==> config.mk <==
export PLATFORM = asap7
export DESIGN_NAME = tcu_drl_int_ctrl
export DESIGN_NICKNAME = d
export VERILOG_FILES = /design/src/rtl/tcu_drl_int_ctrl.sv
export SDC_FILE = /design/constraint.sdc
export NUM_CORES = 1
export LEC_CHECK = 0
export BUFFER_PORTS_ARGS = -buffer_cell BUFx4_ASAP7_75t_R
export CORE_UTILIZATION = 60
export CORNER = BC
export CTS_BUF_LIST = BUFx16f_ASAP7_75t_R
export CTS_CLUSTER_SIZE = 24
export DETAILED_ROUTE_END_ITERATION = 7
export PLACE_DENSITY = 0.95
export REMOVE_ABC_BUFFERS = 1
export SYNTH_ARGS = -nofsm -noshare
export SYNTH_HDL_FRONTEND = slang
export SYNTH_SLANG_ARGS = --single-unit
==> constraint.sdc <==
# times in ps, capacitances in fF
create_clock -name clk -period 460 [get_ports clk]
set_input_delay 23 -clock clk [delete_from_list [all_inputs] [get_ports clk]]
set_output_delay 23 -clock clk [all_outputs]
set_load 1 [all_outputs]
==> src/rtl/tcu_drl_int_ctrl.sv <==
// Sequencing controller for the integer TCU multiply lane array.
// Accepts one tile request, streams operand beats through the external
// combinational multiply unit, registers each product and accumulates it
// per lane into 32-bit wrapping accumulators, then returns the result.
module tcu_drl_int_ctrl #(
  parameter int N              = 2,
  parameter int TCK            = 2 * N,
  parameter int STEPS_W        = 8,
  parameter int TCU_MAX_INPUTS = 32
) (
  input  logic                      clk,
  input  logic                      reset,
  input  logic                      req_valid,
  output logic                      req_ready,
  input  logic [2:0]                req_fmt,
  input  logic [TCU_MAX_INPUTS-1:0] req_vld_mask,
  input  logic [STEPS_W-1:0]        req_steps,
  input  logic [TCK*32-1:0]         req_c,
  input  logic                      op_valid,
  output logic                      op_ready,
  input  logic [N*32-1:0]           op_a_row,
  input  logic [N*32-1:0]           op_b_col,
  output logic                      mul_valid,
  output logic [2:0]                mul_fmt,
  output logic [TCU_MAX_INPUTS-1:0] mul_vld_mask,
  output logic [N*32-1:0]           mul_a_row,
  output logic [N*32-1:0]           mul_b_col,
  input  logic [TCK*25-1:0]         mul_result,
  output logic                      rsp_valid,
  input  logic                      rsp_ready,
  output logic [TCK*32-1:0]         rsp_acc,
  output logic                      rsp_err
);

  // Integer format identifiers of the multiply unit (top bit marks integer).
  localparam logic [3:0] TCU_I8_ID = 4'd9;
  localparam logic [3:0] TCU_U8_ID = 4'd10;
  localparam logic [3:0] TCU_I4_ID = 4'd11;
  localparam logic [3:0] TCU_U4_ID = 4'd12;

  typedef enum logic [1:0] {IDLE, RUN, DONE} state_t;

  state_t state, state_nxt;

  // Request-time latches (stage p0) and registered product (stage p1).
  logic [2:0]                fmt_p0;
  logic [TCU_MAX_INPUTS-1:0] mask_p0;
  logic [STEPS_W-1:0]        steps_p0;
  logic [STEPS_W-1:0]        issued;
  logic [STEPS_W-1:0]        retired;
  logic [TCK*25-1:0]         prod_p1;
  logic                      vld_p1;
  logic signed [31:0]        acc [TCK];

  logic req_fire;
  logic op_fire;
  logic rsp_fire;
  logic fmt_ok;
  logic last_retire;

  // Unsigned formats arrive zero-extended, so sign extension suits all formats.
  function automatic logic signed [31:0] sext25(input logic [24:0] v);
    return {{7{v[24]}}, v};
  endfunction

  function automatic logic is_int_fmt(input logic [2:0] f);
    logic [3:0] id;
    id = {1'b1, f};
    return (id == TCU_I8_ID) || (id == TCU_U8_ID) ||
           (id == TCU_I4_ID) || (id == TCU_U4_ID);
  endfunction

  assign req_fire    = req_valid & req_ready;
  assign op_fire     = op_valid & op_ready;
  assign rsp_fire    = rsp_valid & rsp_ready;
  assign fmt_ok      = is_int_fmt(req_fmt);
  assign last_retire = vld_p1 && ((retired + STEPS_W'(1)) == steps_p0);

  assign mul_valid    = op_fire;
  assign mul_fmt      = fmt_p0;
  assign mul_vld_mask = mask_p0;
  assign mul_a_row    = op_a_row;
  assign mul_b_col    = op_b_col;

  // State register.
  always_ff @(posedge clk) begin
    if (reset) state <= IDLE;
    else       state <= state_nxt;
  end

  // Next-state: empty or unsupported tiles skip straight to DONE.
  always_comb begin
    state_nxt = state;
    case (state)
      IDLE: begin
        if (req_fire) begin
          if ((req_steps == '0) || !fmt_ok) state_nxt = DONE;
          else                              state_nxt = RUN;
        end
      end
      RUN:     if (last_retire) state_nxt = DONE;
      DONE:    if (rsp_fire)    state_nxt = IDLE;
      default: state_nxt = IDLE;
    endcase
  end

  // Handshake outputs; rsp_acc is only exposed while a response is pending.
  always_comb begin
    req_ready = (state == IDLE);
    op_ready  = (state == RUN) && (issued != steps_p0);
    rsp_valid = (state == DONE);
    rsp_acc   = '0;
    if (state == DONE) begin
      for (int i = 0; i < TCK; i++) rsp_acc[i*32 +: 32] = acc[i];
    end
  end

  // Control: beat counters, product valid and error flag.
  always_ff @(posedge clk) begin
    if (reset) begin
      issued  <= '0;
      retired <= '0;
      vld_p1  <= 1'b0;
      rsp_err <= 1'b0;
    end else begin
      vld_p1 <= op_fire;
      if (req_fire) begin
        issued  <= '0;
        retired <= '0;
        rsp_err <= !fmt_ok;
      end else begin
        if (op_fire) issued  <= issued + STEPS_W'(1);
        if (vld_p1)  retired <= retired + STEPS_W'(1);
        if (rsp_fire) rsp_err <= 1'b0;
      end
    end
  end

  // Datapath: tile latches, product register and wrapping accumulation.
  always_ff @(posedge clk) begin
    if (req_fire) begin
      fmt_p0   <= req_fmt;
      mask_p0  <= req_vld_mask;
      steps_p0 <= req_steps;
    end
    if (op_fire) prod_p1 <= mul_result;
    for (int i = 0; i < TCK; i++) begin
      if (req_fire)    acc[i] <= req_c[i*32 +: 32];
      else if (vld_p1) acc[i] <= acc[i] + sext25(prod_p1[i*25 +: 25]);
    end
  end

endmodule
==> results of run 1 <==
-- layout by cell type, fill, tap and decap left out, types with 6 or more instances in the layout --
master    synthesis  layout
AOI21x1          42      42
INVx2             1       6
OR5x1            17      17
BUFx2           355     465
BUFx4             0     443
DFFHQNx1        291     289
OR2x2           101     101
AO32x1            8       8
OA31x2           14      14
NAND2x1         184     183
AOI22x1           9       9
MAJx2            73      73
AO22x1           17      17
XOR2x2          130     130
BUFx16f           0      22
OR4x1            71      71
OAI22x1          10      10
BUFx6f            6       7
NOR2x1          140     140
AND5x1           13      13
OAI21x1         109     109
NOR3x1           16      16
AO31x2           18      18
OA22x2           16      16
XNOR2x2          75      75
OA21x2          173     173
AOI211x1         17      17
AND2x2          220     220
INVx1           209     209
AND4x1           73      73
NAND3x1          15      15
BUFx3            10      19
AO211x2          18      18
AO21x1          247     247
AND3x1          207     206
OR3x1           115     114
OA211x2          72      72
AOI221x1          7       7
AO221x1          18      18
-- final cells by class --
class                      count  area (µm²)  area share, %
multi-input combinational   2263         245           56.5
sequential                   291        84.9           19.5
clock inverter                10       0.991          0.228
timing repair buffer         935        82.1           18.9
inverter                     210        9.21           2.12
clock buffer                  21        6.74           1.55
tap                          182        5.31           1.22
-- through the flow --
stage	utilization, %	hold slack [ps]	setup TNS, ps	power [W]
after floorplan	-	19.3	-65723	0.00636
after global placement	64.8	41.9	0	0.00685
after detailed placement	64.8	42.0	0	0.00691
after CTS	71.6	0.00357	0	0.00783
after global routing	71.7	1.66	0	0.00820
final	71.7	3.50	0	0.00805
-- cells in the mapped netlist, types with 5 or more instances --
cell and number:
AND3x1 207, AOI221x1 7, OA22x2 16, AOI21x1 42, OR2x2 101, NOR2x1 140, AO21x1 247, AO211x2 18
OA21x2 173, XNOR2x1 5, OA211x2 72, AND2x2 220, OR5x1 17, BUFx3 10, XOR2x2 130, BUFx4f 7
NOR3x1 16, NAND3x1 15, AOI22x1 9, AOI211x1 17, AO221x1 18, OAI22x1 10, NAND2x1 184, BUFx2 355
BUFx6f 6, OAI21x1 109, MAJx2 73, DFFHQNx1 291, AND4x1 73, OA31x2 14, AND5x1 13, XNOR2x2 75
OR3x1 115, OR4x1 71, AO32x1 8, AO22x1 17, INVx1 209, AO31x2 18
-- flip-flops by register name, summed over array words and instances (netlist names), 2 cells and up --
signal / count
state: 2
acc: 128
retired: 8
issued: 8
prod_p1: 100
steps_p0: 8
mul_vld_mask: 32
mul_fmt: 3
-- routing by layer --
metal,routed length (µm),track usage (%),share of wire (%)
M2,3720,41.6,28
M3,5380,37.0,41
M4,2730,13.8,21
M5,771,6.57,5.8
M6,579,9.39,4.4
M7,6,0,0.045
-- logic make-up after synthesis --
kind of cell | after synthesis | share of synthesized area [%]
XOR/XNOR | 210 | 9.18
flip-flops | 291 | 23.1
adder cells (fa/ha/maj) | 77 | 2.83
buffers and inverters | 588 | 10.2
AO/OA/AOI/OAI | 802 | 25.3
AND/OR/NAND/NOR | 1174 | 29.4
-- report_power, final --
part	total, W	switching [W]	internal (W)	leakage, nW
sequential	0.00230	0.000757	0.00154	44.3
clock	0.000822	0.000394	0.000428	7.44
combinational	0.00493	0.00231	0.00262	242
-- tightest hold or removal path, cell delays in order --
cell and delay [ps]:
BUFx4 15, AO21x1 12, OR3x1 11
-- path summary, 6_finish.rpt --
check	endpoint	startpoint	cells after the start
worst max-delay path	rsp_acc[75]	state[1]$_SDFFE_PP0P_	6
worst max register to register	prod_p1[76]$_DFFE_PP_	issued[0]$_SDFFE_PP0P_	7
worst min-delay path	acc[1][20]$_DFFE_PP_	req_c[84]	3
worst min register to register	mul_vld_mask[30]$_DFFE_PP_	mul_vld_mask[30]$_DFFE_PP_	2
==> reports/metrics.cfg, run 1 <==
[outcome]
status=finished, final reports clean

[cts]
clock_latency_ps=60
clock-sinks=291
clk_pin_slew_ps=15
cts_max_level=1
cts_hold_buf=464
cts_setup_buffers=0
clock_path_buffers=3
cts_root_buf=BUFx16f
cts_tree=done
cts_resized=0
cts_buffers=18

[logic_synthesis]
yosysSeqAreaShare_pct=23.1
netlist_top_cells_area=DFFHQNx1 23%, BUFx2 7.0%, AO21x1 5.9%, XOR2x2 5.7%, AND2x2 5.2%
syn_inst=3142
synth_cell_types=46
async_flop_share_pct=0
synth_area_um2=368
yosysTopAreaCell=DFFHQNx1
yosysTopAreaCellShare_pct=23.1
synth_warnings=1
ys.flop_type=DFFHQNx1
synth_seq_cells=291
postSynthAreaPerCell_um2=0.117

[placed_design]
io_buffer_count=443
gp_congestion=0.605
dpl.hpwl_um=8600
placed_area_um2=393
pre_cts_ws_ps=151
placedCellCount=3415

[critical_path]
cpPeakStageDelay_ps=55
required_ps=437
critPathLaunchType=flop
worst-path-buf-inv=4
cp_common_cell=BUFx3
worstPathArrival_ps=352
path_delay_family=buffers and inverters
end_kind=output pin
rrSetupSlack_ps=93
crit_slowest_cell=DFFHQNx1
crit_chain=INVx2 -> BUFx3 -> NAND2x2 -> BUFx3 -> NOR2x1 -> BUFx4
worst-setup-path-type=flop to output pin
critical_path_peak_fanout=56

[detailed_routing]
drtIter0Drc=849
drt_pass1_iterations=4
viasPerCell=8.67
avgRoutedWirePerCell_um=3.37
wl_um=13200
drc_errors=0
drtAntennaViolNets=0
vias=33900

[run]
cap_violations=0

[power]
power.density_nw_per_um2=18500
vdd.ir_drop.worst_v=0.00584
p_leak_nw=294

[sta]
rsz0062_at_grt=no
fin_ws_ps=84.6
post-route-min-period_ps=375
slew_viol_final=0
finalClockSkew_ps=6.66
slew_headroom_pct=37.6
max_freq_mhz=2660
worst_slew_pin_slew_ps=200
setup_viol=0
hold_viol_final=0
fin_crit_sh_pct=81.6

[floorplan]
start_util_pct=60.7
die_x_um=26.8
design.core.area_um2=606
die-area_um2=716
io_pins=700
num_rows=91
fp.dieH_um=26.8

[cells_and_area]
drive_gt1_share_pct=50.7
nets=4127
area_delta_synth_final_pct=18.2
design_area_um2=435
fill_cells=2381
fin_cells=3912
num_antenna_cells=0

[grt]
grt_max_degree=121
grt_pass1_wl_um=18500
grt_pass1_vias=30000
grt_util_all_layers_pct=21.1
grt-ovfl-total=0

[worst_hold_path]
hold_path_class=primary input to flop

Note: power is estimated with default switching activity, not from simulation.
==> run 2, diff against run 1 <==
--- a/config.mk
+++ b/config.mk
@@ -6,12 +6,12 @@
 export NUM_CORES = 1
 export LEC_CHECK = 0
 export BUFFER_PORTS_ARGS = -buffer_cell BUFx4_ASAP7_75t_R
-export CORE_UTILIZATION = 60
+export CORE_UTILIZATION = 51
 export CORNER = BC
 export CTS_BUF_LIST = BUFx16f_ASAP7_75t_R
 export CTS_CLUSTER_SIZE = 24
 export DETAILED_ROUTE_END_ITERATION = 7
-export PLACE_DENSITY = 0.95
+export PLACE_DENSITY = 0.89
 export REMOVE_ABC_BUFFERS = 1
 export SYNTH_ARGS = -nofsm -noshare
 export SYNTH_HDL_FRONTEND = slang
==> constraint.sdc (replaced) <==
# times in ps, capacitances in fF
create_clock -name clk -period 310 [get_ports clk]
set_input_delay 15.5 -clock clk [delete_from_list [all_inputs] [get_ports clk]]
set_output_delay 15.5 -clock clk [all_outputs]
set_load 1 [all_outputs]
==> run 2 against run 1 <==
Compared with the run above:
- first-iteration DRC count shrank 7.3%
- critical endpoint is now acc[1][26]$_DFFE_PP_
- utilization decreased by 8.0 points
- cell count up 8.3%
- global-route usage fell by 2.5 points
- design area grew 5.0%
- clock power grew 46%
- largest power group unchanged
==> reports/metrics.cfg, run 2 (synthesis results as in run 1) <==
[cts]
cts_buffers=18  ; unchanged
cts_setup_buffers=0  ; unchanged
clock_latency_ps=61  ; was 60 ps
cts_tree=done  ; unchanged
clk_pin_slew_ps=15  ; about the same
cts_max_level=1  ; unchanged
clock_path_buffers=3  ; unchanged
clock-sinks=291  ; unchanged
cts_root_buf=BUFx16f  ; unchanged

[floorplan]
io_pins=700  ; unchanged
num_rows=99  ; was 91
die_x_um=28.9  ; was 26.8 µm
design.core.area_um2=716  ; was 606 µm²
die-area_um2=832  ; was 716 µm²
fp.dieH_um=28.9  ; was 26.8 µm
start_util_pct=51.4  ; was 60.7%

[sta]
max_freq_mhz=3260
slew_viol_final=0  ; unchanged
fin_ws_ps=3.50  ; was 84.6 ps
slew_headroom_pct=50.4  ; was 37.6%
worst_slew_pin_slew_ps=159  ; was 200 ps
finalClockSkew_ps=8.09  ; was 6.66 ps
setup_viol=0  ; unchanged
fin_crit_sh_pct=98.9
hold_viol_final=0  ; unchanged
post-route-min-period_ps=307
fin_setup_tns_ps=0  ; unchanged
holdWs_ps=4.38  ; was 3.50 ps
rsz0062_at_grt=no  ; unchanged

[power]
swShare_pct=42.2  ; was 43.0%
vdd.ir_drop.worst_v=0.0118  ; was 0.00584 V
p_seq_share_pct=26.6  ; was 28.5%
power.density_nw_per_um2=26800  ; was 18500 nW/µm²
p_clk_share_pct=9.8  ; was 10.2%
p_leak_nw=309  ; was 294 nW
p_comb_share_pct=63.6  ; was 61.3%
p_switching_w=0.00516  ; was 0.00346 W
p_int_w=0.00708  ; was 0.00459 W

[placed_design]
dpl.hpwl_um=9020  ; was 8600 µm
pre_cts_ws_ps=13.3  ; was 151 ps
placed_area_um2=400  ; was 393 µm²
io_buffer_count=443  ; unchanged
gp_congestion=0.620  ; was 0.605

[detailed_routing]
drtAntennaViolNets=0  ; unchanged
drtIter0Drc=787  ; was 849
drc_errors=0  ; unchanged
viasPerCell=8.30  ; was 8.67
drt_pass1_iterations=6  ; was 4
wl_um=13400  ; was 13200 µm
vias=35200  ; was 33900
avgRoutedWirePerCell_um=3.17  ; was 3.37 µm

[critical_path]
crit_chain=INVx1 -> FAx1 -> MAJx2 -> OA221x2 -> OR4x1 -> AND5x1 -> OA31x2 -> XNOR2x1 -> OR4x1 -> OA211x2  ; was INVx2 -> BUFx3 -> NAND2x2 -> BUFx3 -> NOR2x1 -> BUFx4
critPathLaunchType=flop  ; unchanged
worstPathArrival_ps=360  ; was 352 ps
required_ps=364  ; was 437 ps
worst-setup-path-type=flop to flop  ; was flop to output pin
crit_slowest_cell=DFFHQNx1  ; unchanged
end_kind=flop  ; was output pin
rr_startpoint=acc[1][1]$_DFFE_PP_  ; was issued[0]$_SDFFE_PP0P_
critical_path_peak_fanout=4  ; was 56
r2r_cells=10  ; was 7
cp_common_cell=OR4x1  ; was BUFx3
rrSetupSlack_ps=3  ; was 93 ps
crit_start=acc[1][1]$_DFFE_PP_  ; was state[1]$_SDFFE_PP0P_
cpPeakStageDelay_ps=40  ; was 55 ps

[outcome]
status=finished, final reports clean  ; unchanged

[cells_and_area]
layout_commonest_cell=BUFx2  ; unchanged
nets=4386  ; was 4127
seqCellArea_um2=84.9  ; about the same
final_cell_mix=666 x BUFx2, 443 x BUFx4, 288 x DFFHQNx1, 247 x AO21x1, 220 x AND2x2  ; was 465 x BUFx2, 443 x BUFx4, 289 x DFFHQNx1, 247 x AO21x1, 220 x AND2x2
drive_gt1_share_pct=53.9  ; was 50.7%
fill_cells=2922  ; was 2381
largest_reg_flops=128  ; unchanged
area_delta_synth_final_pct=24.1  ; was 18.2%
design_area_um2=456  ; was 435 µm²
max_flop_register=acc  ; unchanged
final_util_pct=63.7  ; was 71.7%
num_antenna_cells=0  ; unchanged
multi_input_area_um2=245  ; about the same

[worst_hold_path]
hold_path_class=primary input to flop  ; unchanged
min_path_cells=5  ; was 3
worstHoldStart=req_c[119]  ; was req_c[84]

[grt]
grt_max_degree=68  ; was 121
grt_util_all_layers_pct=18.6  ; was 21.1%
grt_pass1_vias=31100  ; was 30000
grt_pass1_wl_um=19200  ; was 18500 µm
grt-ovfl-total=0  ; unchanged

[run]
cap_violations=0  ; unchanged

[run 2: changes by cell type in the layout (fill, tap and decap cells not counted), sizes merged]
cell and change:
BUF +259, INV +1, CKINVDC -1
[run 2: metal layers]
| layer | GRT usage, % | up-vias | wire [µm] |
|---|---|---|---|
| M7 | 0 | - | 5 |
| M4 | 11.4 | 679 | 2640 |
| M1 | - | 12400 | - |
| M2 | 37.9 | 18200 | 3960 |
| M5 | 5.35 | 238 | 723 |
| M3 | 32.5 | 3608 | 5490 |
| M6 | 8.22 | 34 | 603 |
[run 2: stage by stage]
step           total power [W]  cells
2_1_floorplan          0.00944   2764
3_3_place_gp            0.0103   3540
3_5_place_dp            0.0104   3540
4_1_cts                 0.0120   4237
5_1_grt                 0.0125   4237
6_report                0.0122   4237
[run 2: final cells by class]
cell class	count	area share (%)
inverter	210	2.02
clock buffer	21	1.48
clock inverter	10	0.144
timing repair buffer	1194	22.4
sequential	291	18.6
tap	248	1.59
multi-input combinational	2263	53.8
[run 2: worst paths after layout]
| check | to |
|---|---|
| worst min register to register | mul_vld_mask[31]$_DFFE_PP_ |
| worst max-delay path | acc[1][26]$_DFFE_PP_ |
| worst min-delay path | acc[1][55]$_DFFE_PP_ |
| worst max register to register | acc[1][26]$_DFFE_PP_ |
[run 2: critical path, delay by kind of cell, from the launching register on]
| kind | cells | cell delay [ps] |
|---|---|---|
| DFF | 1 | 40 |
| buffers and inverters | 1 | 19 |
| adders and majority gates | 2 | 57 |
| and+or+nand+nor | 3 | 87 |
| AOI/OAI and AO/OA | 3 | 76 |
| xor gates and xnor gates | 1 | 17 |
[run 2: power by group through the flow]
stage / clock network [W] / logic (W) / registers (W)
after floorplan: 0 / 0.00612 / 0.00332
after global placement: 0 / 0.00707 / 0.00324
after detailed placement: 0 / 0.00713 / 0.00326
after CTS: 0.00120 / 0.00758 / 0.00321
after global routing: 0.00123 / 0.00799 / 0.00329
final: 0.00120 / 0.00779 / 0.00326
[run 2: timing repair]
action                     in CTS  in global routing
hold buffers                  666                  0
gates resized for setup         0                  2
hold endpoints to repair      275                  0
setup endpoints to repair       0                  2
==> run 3, diff against run 2 <==
--- a/config.mk
+++ b/config.mk
@@ -6,12 +6,12 @@
 export NUM_CORES = 1
 export LEC_CHECK = 0
 export BUFFER_PORTS_ARGS = -buffer_cell BUFx4_ASAP7_75t_R
-export CORE_UTILIZATION = 51
+export CORE_UTILIZATION = 60
 export CORNER = BC
 export CTS_BUF_LIST = BUFx16f_ASAP7_75t_R
 export CTS_CLUSTER_SIZE = 24
 export DETAILED_ROUTE_END_ITERATION = 7
-export PLACE_DENSITY = 0.89
+export PLACE_DENSITY = 0.95
 export REMOVE_ABC_BUFFERS = 1
 export SYNTH_ARGS = -nofsm -noshare
 export SYNTH_HDL_FRONTEND = slang
==> constraint.sdc (replaced) <==
# times in ps, capacitances in fF
create_clock -name clk -period 390 [get_ports clk]
set_input_delay 19.5 -clock clk [delete_from_list [all_inputs] [get_ports clk]]
set_output_delay 19.5 -clock clk [all_outputs]
set_load 1 [all_outputs]
==> run 3 against run 2 <==
Compared with the run above:
- sequential power decreased by 17%
- clock skew decreased by 0.36 ps
- non-clock buffer count decreased by 134
- setup slack improved by 12 ps
- wire length increased by 0.71%
- hold slack got worse by 1.9 ps
- critical endpoint is now rsp_valid
- highest routed layer unchanged
==> reports/metrics.cfg, run 3 (synthesis results as in run 1) <==
[cells_and_area]
max_flop_register=acc  ; unchanged
fin_cells=4038  ; was 4237
area_delta_synth_final_pct=21.0  ; was 24.1%
final_cell_mix=582 x BUFx2, 443 x BUFx4, 289 x DFFHQNx1, 247 x AO21x1, 220 x AND2x2  ; was 666 x BUFx2, 443 x BUFx4, 288 x DFFHQNx1, 247 x AO21x1, 220 x AND2x2
largest_reg_flops=128  ; unchanged
design_area_um2=445  ; was 456 µm²
drive_gt1_share_pct=52.3  ; was 53.9%
fill_cells=2268  ; was 2922
nets=4252  ; was 4386
layout_commonest_cell=BUFx2  ; unchanged
num_antenna_cells=0  ; unchanged

[floorplan]
start_util_pct=60.7  ; was 51.4%
die-area_um2=716  ; was 832 µm²
io_pins=700  ; unchanged
num_rows=91  ; was 99
die_x_um=26.8  ; was 28.9 µm
fp.dieH_um=26.8  ; was 28.9 µm
design.core.area_um2=606  ; was 716 µm²

[critical_path]
required_ps=371  ; was 364 ps
critPathLaunchType=flop  ; unchanged
worst-setup-path-type=flop to output pin  ; was flop to flop
worstPathArrival_ps=355  ; was 360 ps
critical_path_peak_fanout=57  ; was 4
end_kind=output pin  ; was flop

[cts]
clock-sinks=291  ; unchanged
clock_latency_ps=61  ; about the same
cts_max_level=1  ; unchanged
clk_pin_slew_ps=14  ; was 15 ps
clock_path_buffers=3  ; unchanged
cts_buffers=18  ; unchanged
cts_tree=done  ; unchanged
cts_setup_buffers=0  ; unchanged
cts_root_buf=BUFx16f  ; unchanged

[grt]
grt_pass1_vias=31200  ; was 31100
grt-ovfl-total=0  ; unchanged
grt_pass1_wl_um=19200  ; about the same
grt_max_degree=73  ; was 68
grt_util_all_layers_pct=21.9  ; was 18.6%

[run]
cap_violations=0  ; unchanged

[detailed_routing]
m3_wirelength_um=5540  ; was 5490 µm
avgRoutedWirePerCell_um=3.35  ; was 3.17 µm
viasPerCell=8.66  ; was 8.30
drt_pass1_iterations=6  ; unchanged
wl_um=13500  ; was 13400 µm
drtAntennaViolNets=0  ; unchanged
route.m4.wl_um=2870  ; was 2640 µm
vias=35000  ; was 35200
wl_m2_um=3740  ; was 3960 µm
drc_errors=0  ; unchanged
drtIter0Drc=1039  ; was 787

[power]
vdd.ir_drop.worst_v=0.00797  ; was 0.0118 V
power.density_nw_per_um2=21700  ; was 26800 nW/µm²
p_leak_nw=301  ; was 309 nW

[placed_design]
io_buffer_count=443  ; unchanged
dpl.hpwl_um=8740  ; was 9020 µm
placedCellCount=3424  ; was 3540
gp_congestion=0.615  ; was 0.620
placed_area_um2=394  ; was 400 µm²

[sta]
max_freq_mhz=2670
slew_headroom_pct=31.8  ; was 50.4%
worst_slew_pin_slew_ps=218  ; was 159 ps
rsz0062_at_grt=no  ; unchanged
slew_viol_final=0  ; unchanged
fin_crit_sh_pct=96.1
hold_viol_final=0  ; unchanged
setup_viol=0  ; unchanged
fin_setup_tns_ps=0  ; unchanged
finalClockSkew_ps=7.73  ; was 8.09 ps
post-route-min-period_ps=375

[worst_hold_path]
hold_path_class=primary input to flop  ; unchanged

[outcome]
status=finished, final reports clean  ; unchanged

## run 3: worst paths after layout
path / startpoint / endpoint / slack, ps / cells past startpoint
worst max-delay path: state[0]$_SDFFE_PP0P_ / rsp_valid / 15 / 5
worst min-delay path: req_c[125] / acc[1][61]$_DFFE_PP_ / 3 / 4
worst max register to register: state[0]$_SDFFE_PP0P_ / rsp_err$_SDFFE_PP0P_ / 53 / 8
worst min register to register: mul_vld_mask[11]$_DFFE_PP_ / mul_vld_mask[11]$_DFFE_PP_ / 45 / 2
## run 3: critical path: stages (launching register included)
cell      delay [ps]
DFFHQNx2          47
BUFx3             55
NAND2x2           85
BUFx6f            39
INVx1             16
BUFx4             23
## run 3: layout make-up
cell class / count / area (µm²) / area share (%)
clock buffers: 22 / 7.06 / 1.59
flip-flops and latches: 291 / 84.9 / 19.1
repair buffers: 1060 / 91.4 / 20.5
clock inverters: 10 / 1.49 / 0.334
well taps: 182 / 5.31 / 1.19
multi-input cells: 2263 / 245 / 55.2
inverters: 210 / 9.21 / 2.07
## run 3: routing by layer
metal | global-route usage [%] | part of all wire, %
M2 | 42.6 | 28
M3 | 38.6 | 41
M4 | 14.9 | 21
M5 | 7.56 | 6.4
M6 | 8.27 | 3.7
M7 | 0 | 0.015
## run 3: through the flow
step                      setup slack [ps]  hold slack (ps)  util [%]  total power, W
after floorplan                       -441             15.8         -         0.00750
after global placement                71.9             37.1      65.0         0.00808
after detailed placement              66.3             37.8      65.0         0.00816
after CTS                             17.6           0.0778      73.4         0.00938
after global routing                  1.03            0.439      73.4         0.00982
final                                 15.0             2.52      73.4         0.00964
## run 3: repair_timing
| item | in CTS | in global routing |
|---|---|---|
| endpoints found under the hold margin | 272 | 1 |
| hold buffers | 581 | 1 |
| gates resized for setup | 0 | 0 |
## run 3: where the power goes
part           internal [W]  leakage [nW]  switching [W]
clock              0.000530          7.86       0.000476
combinational       0.00316           249        0.00277
sequential          0.00181          44.3       0.000885
total               0.00551           301        0.00413
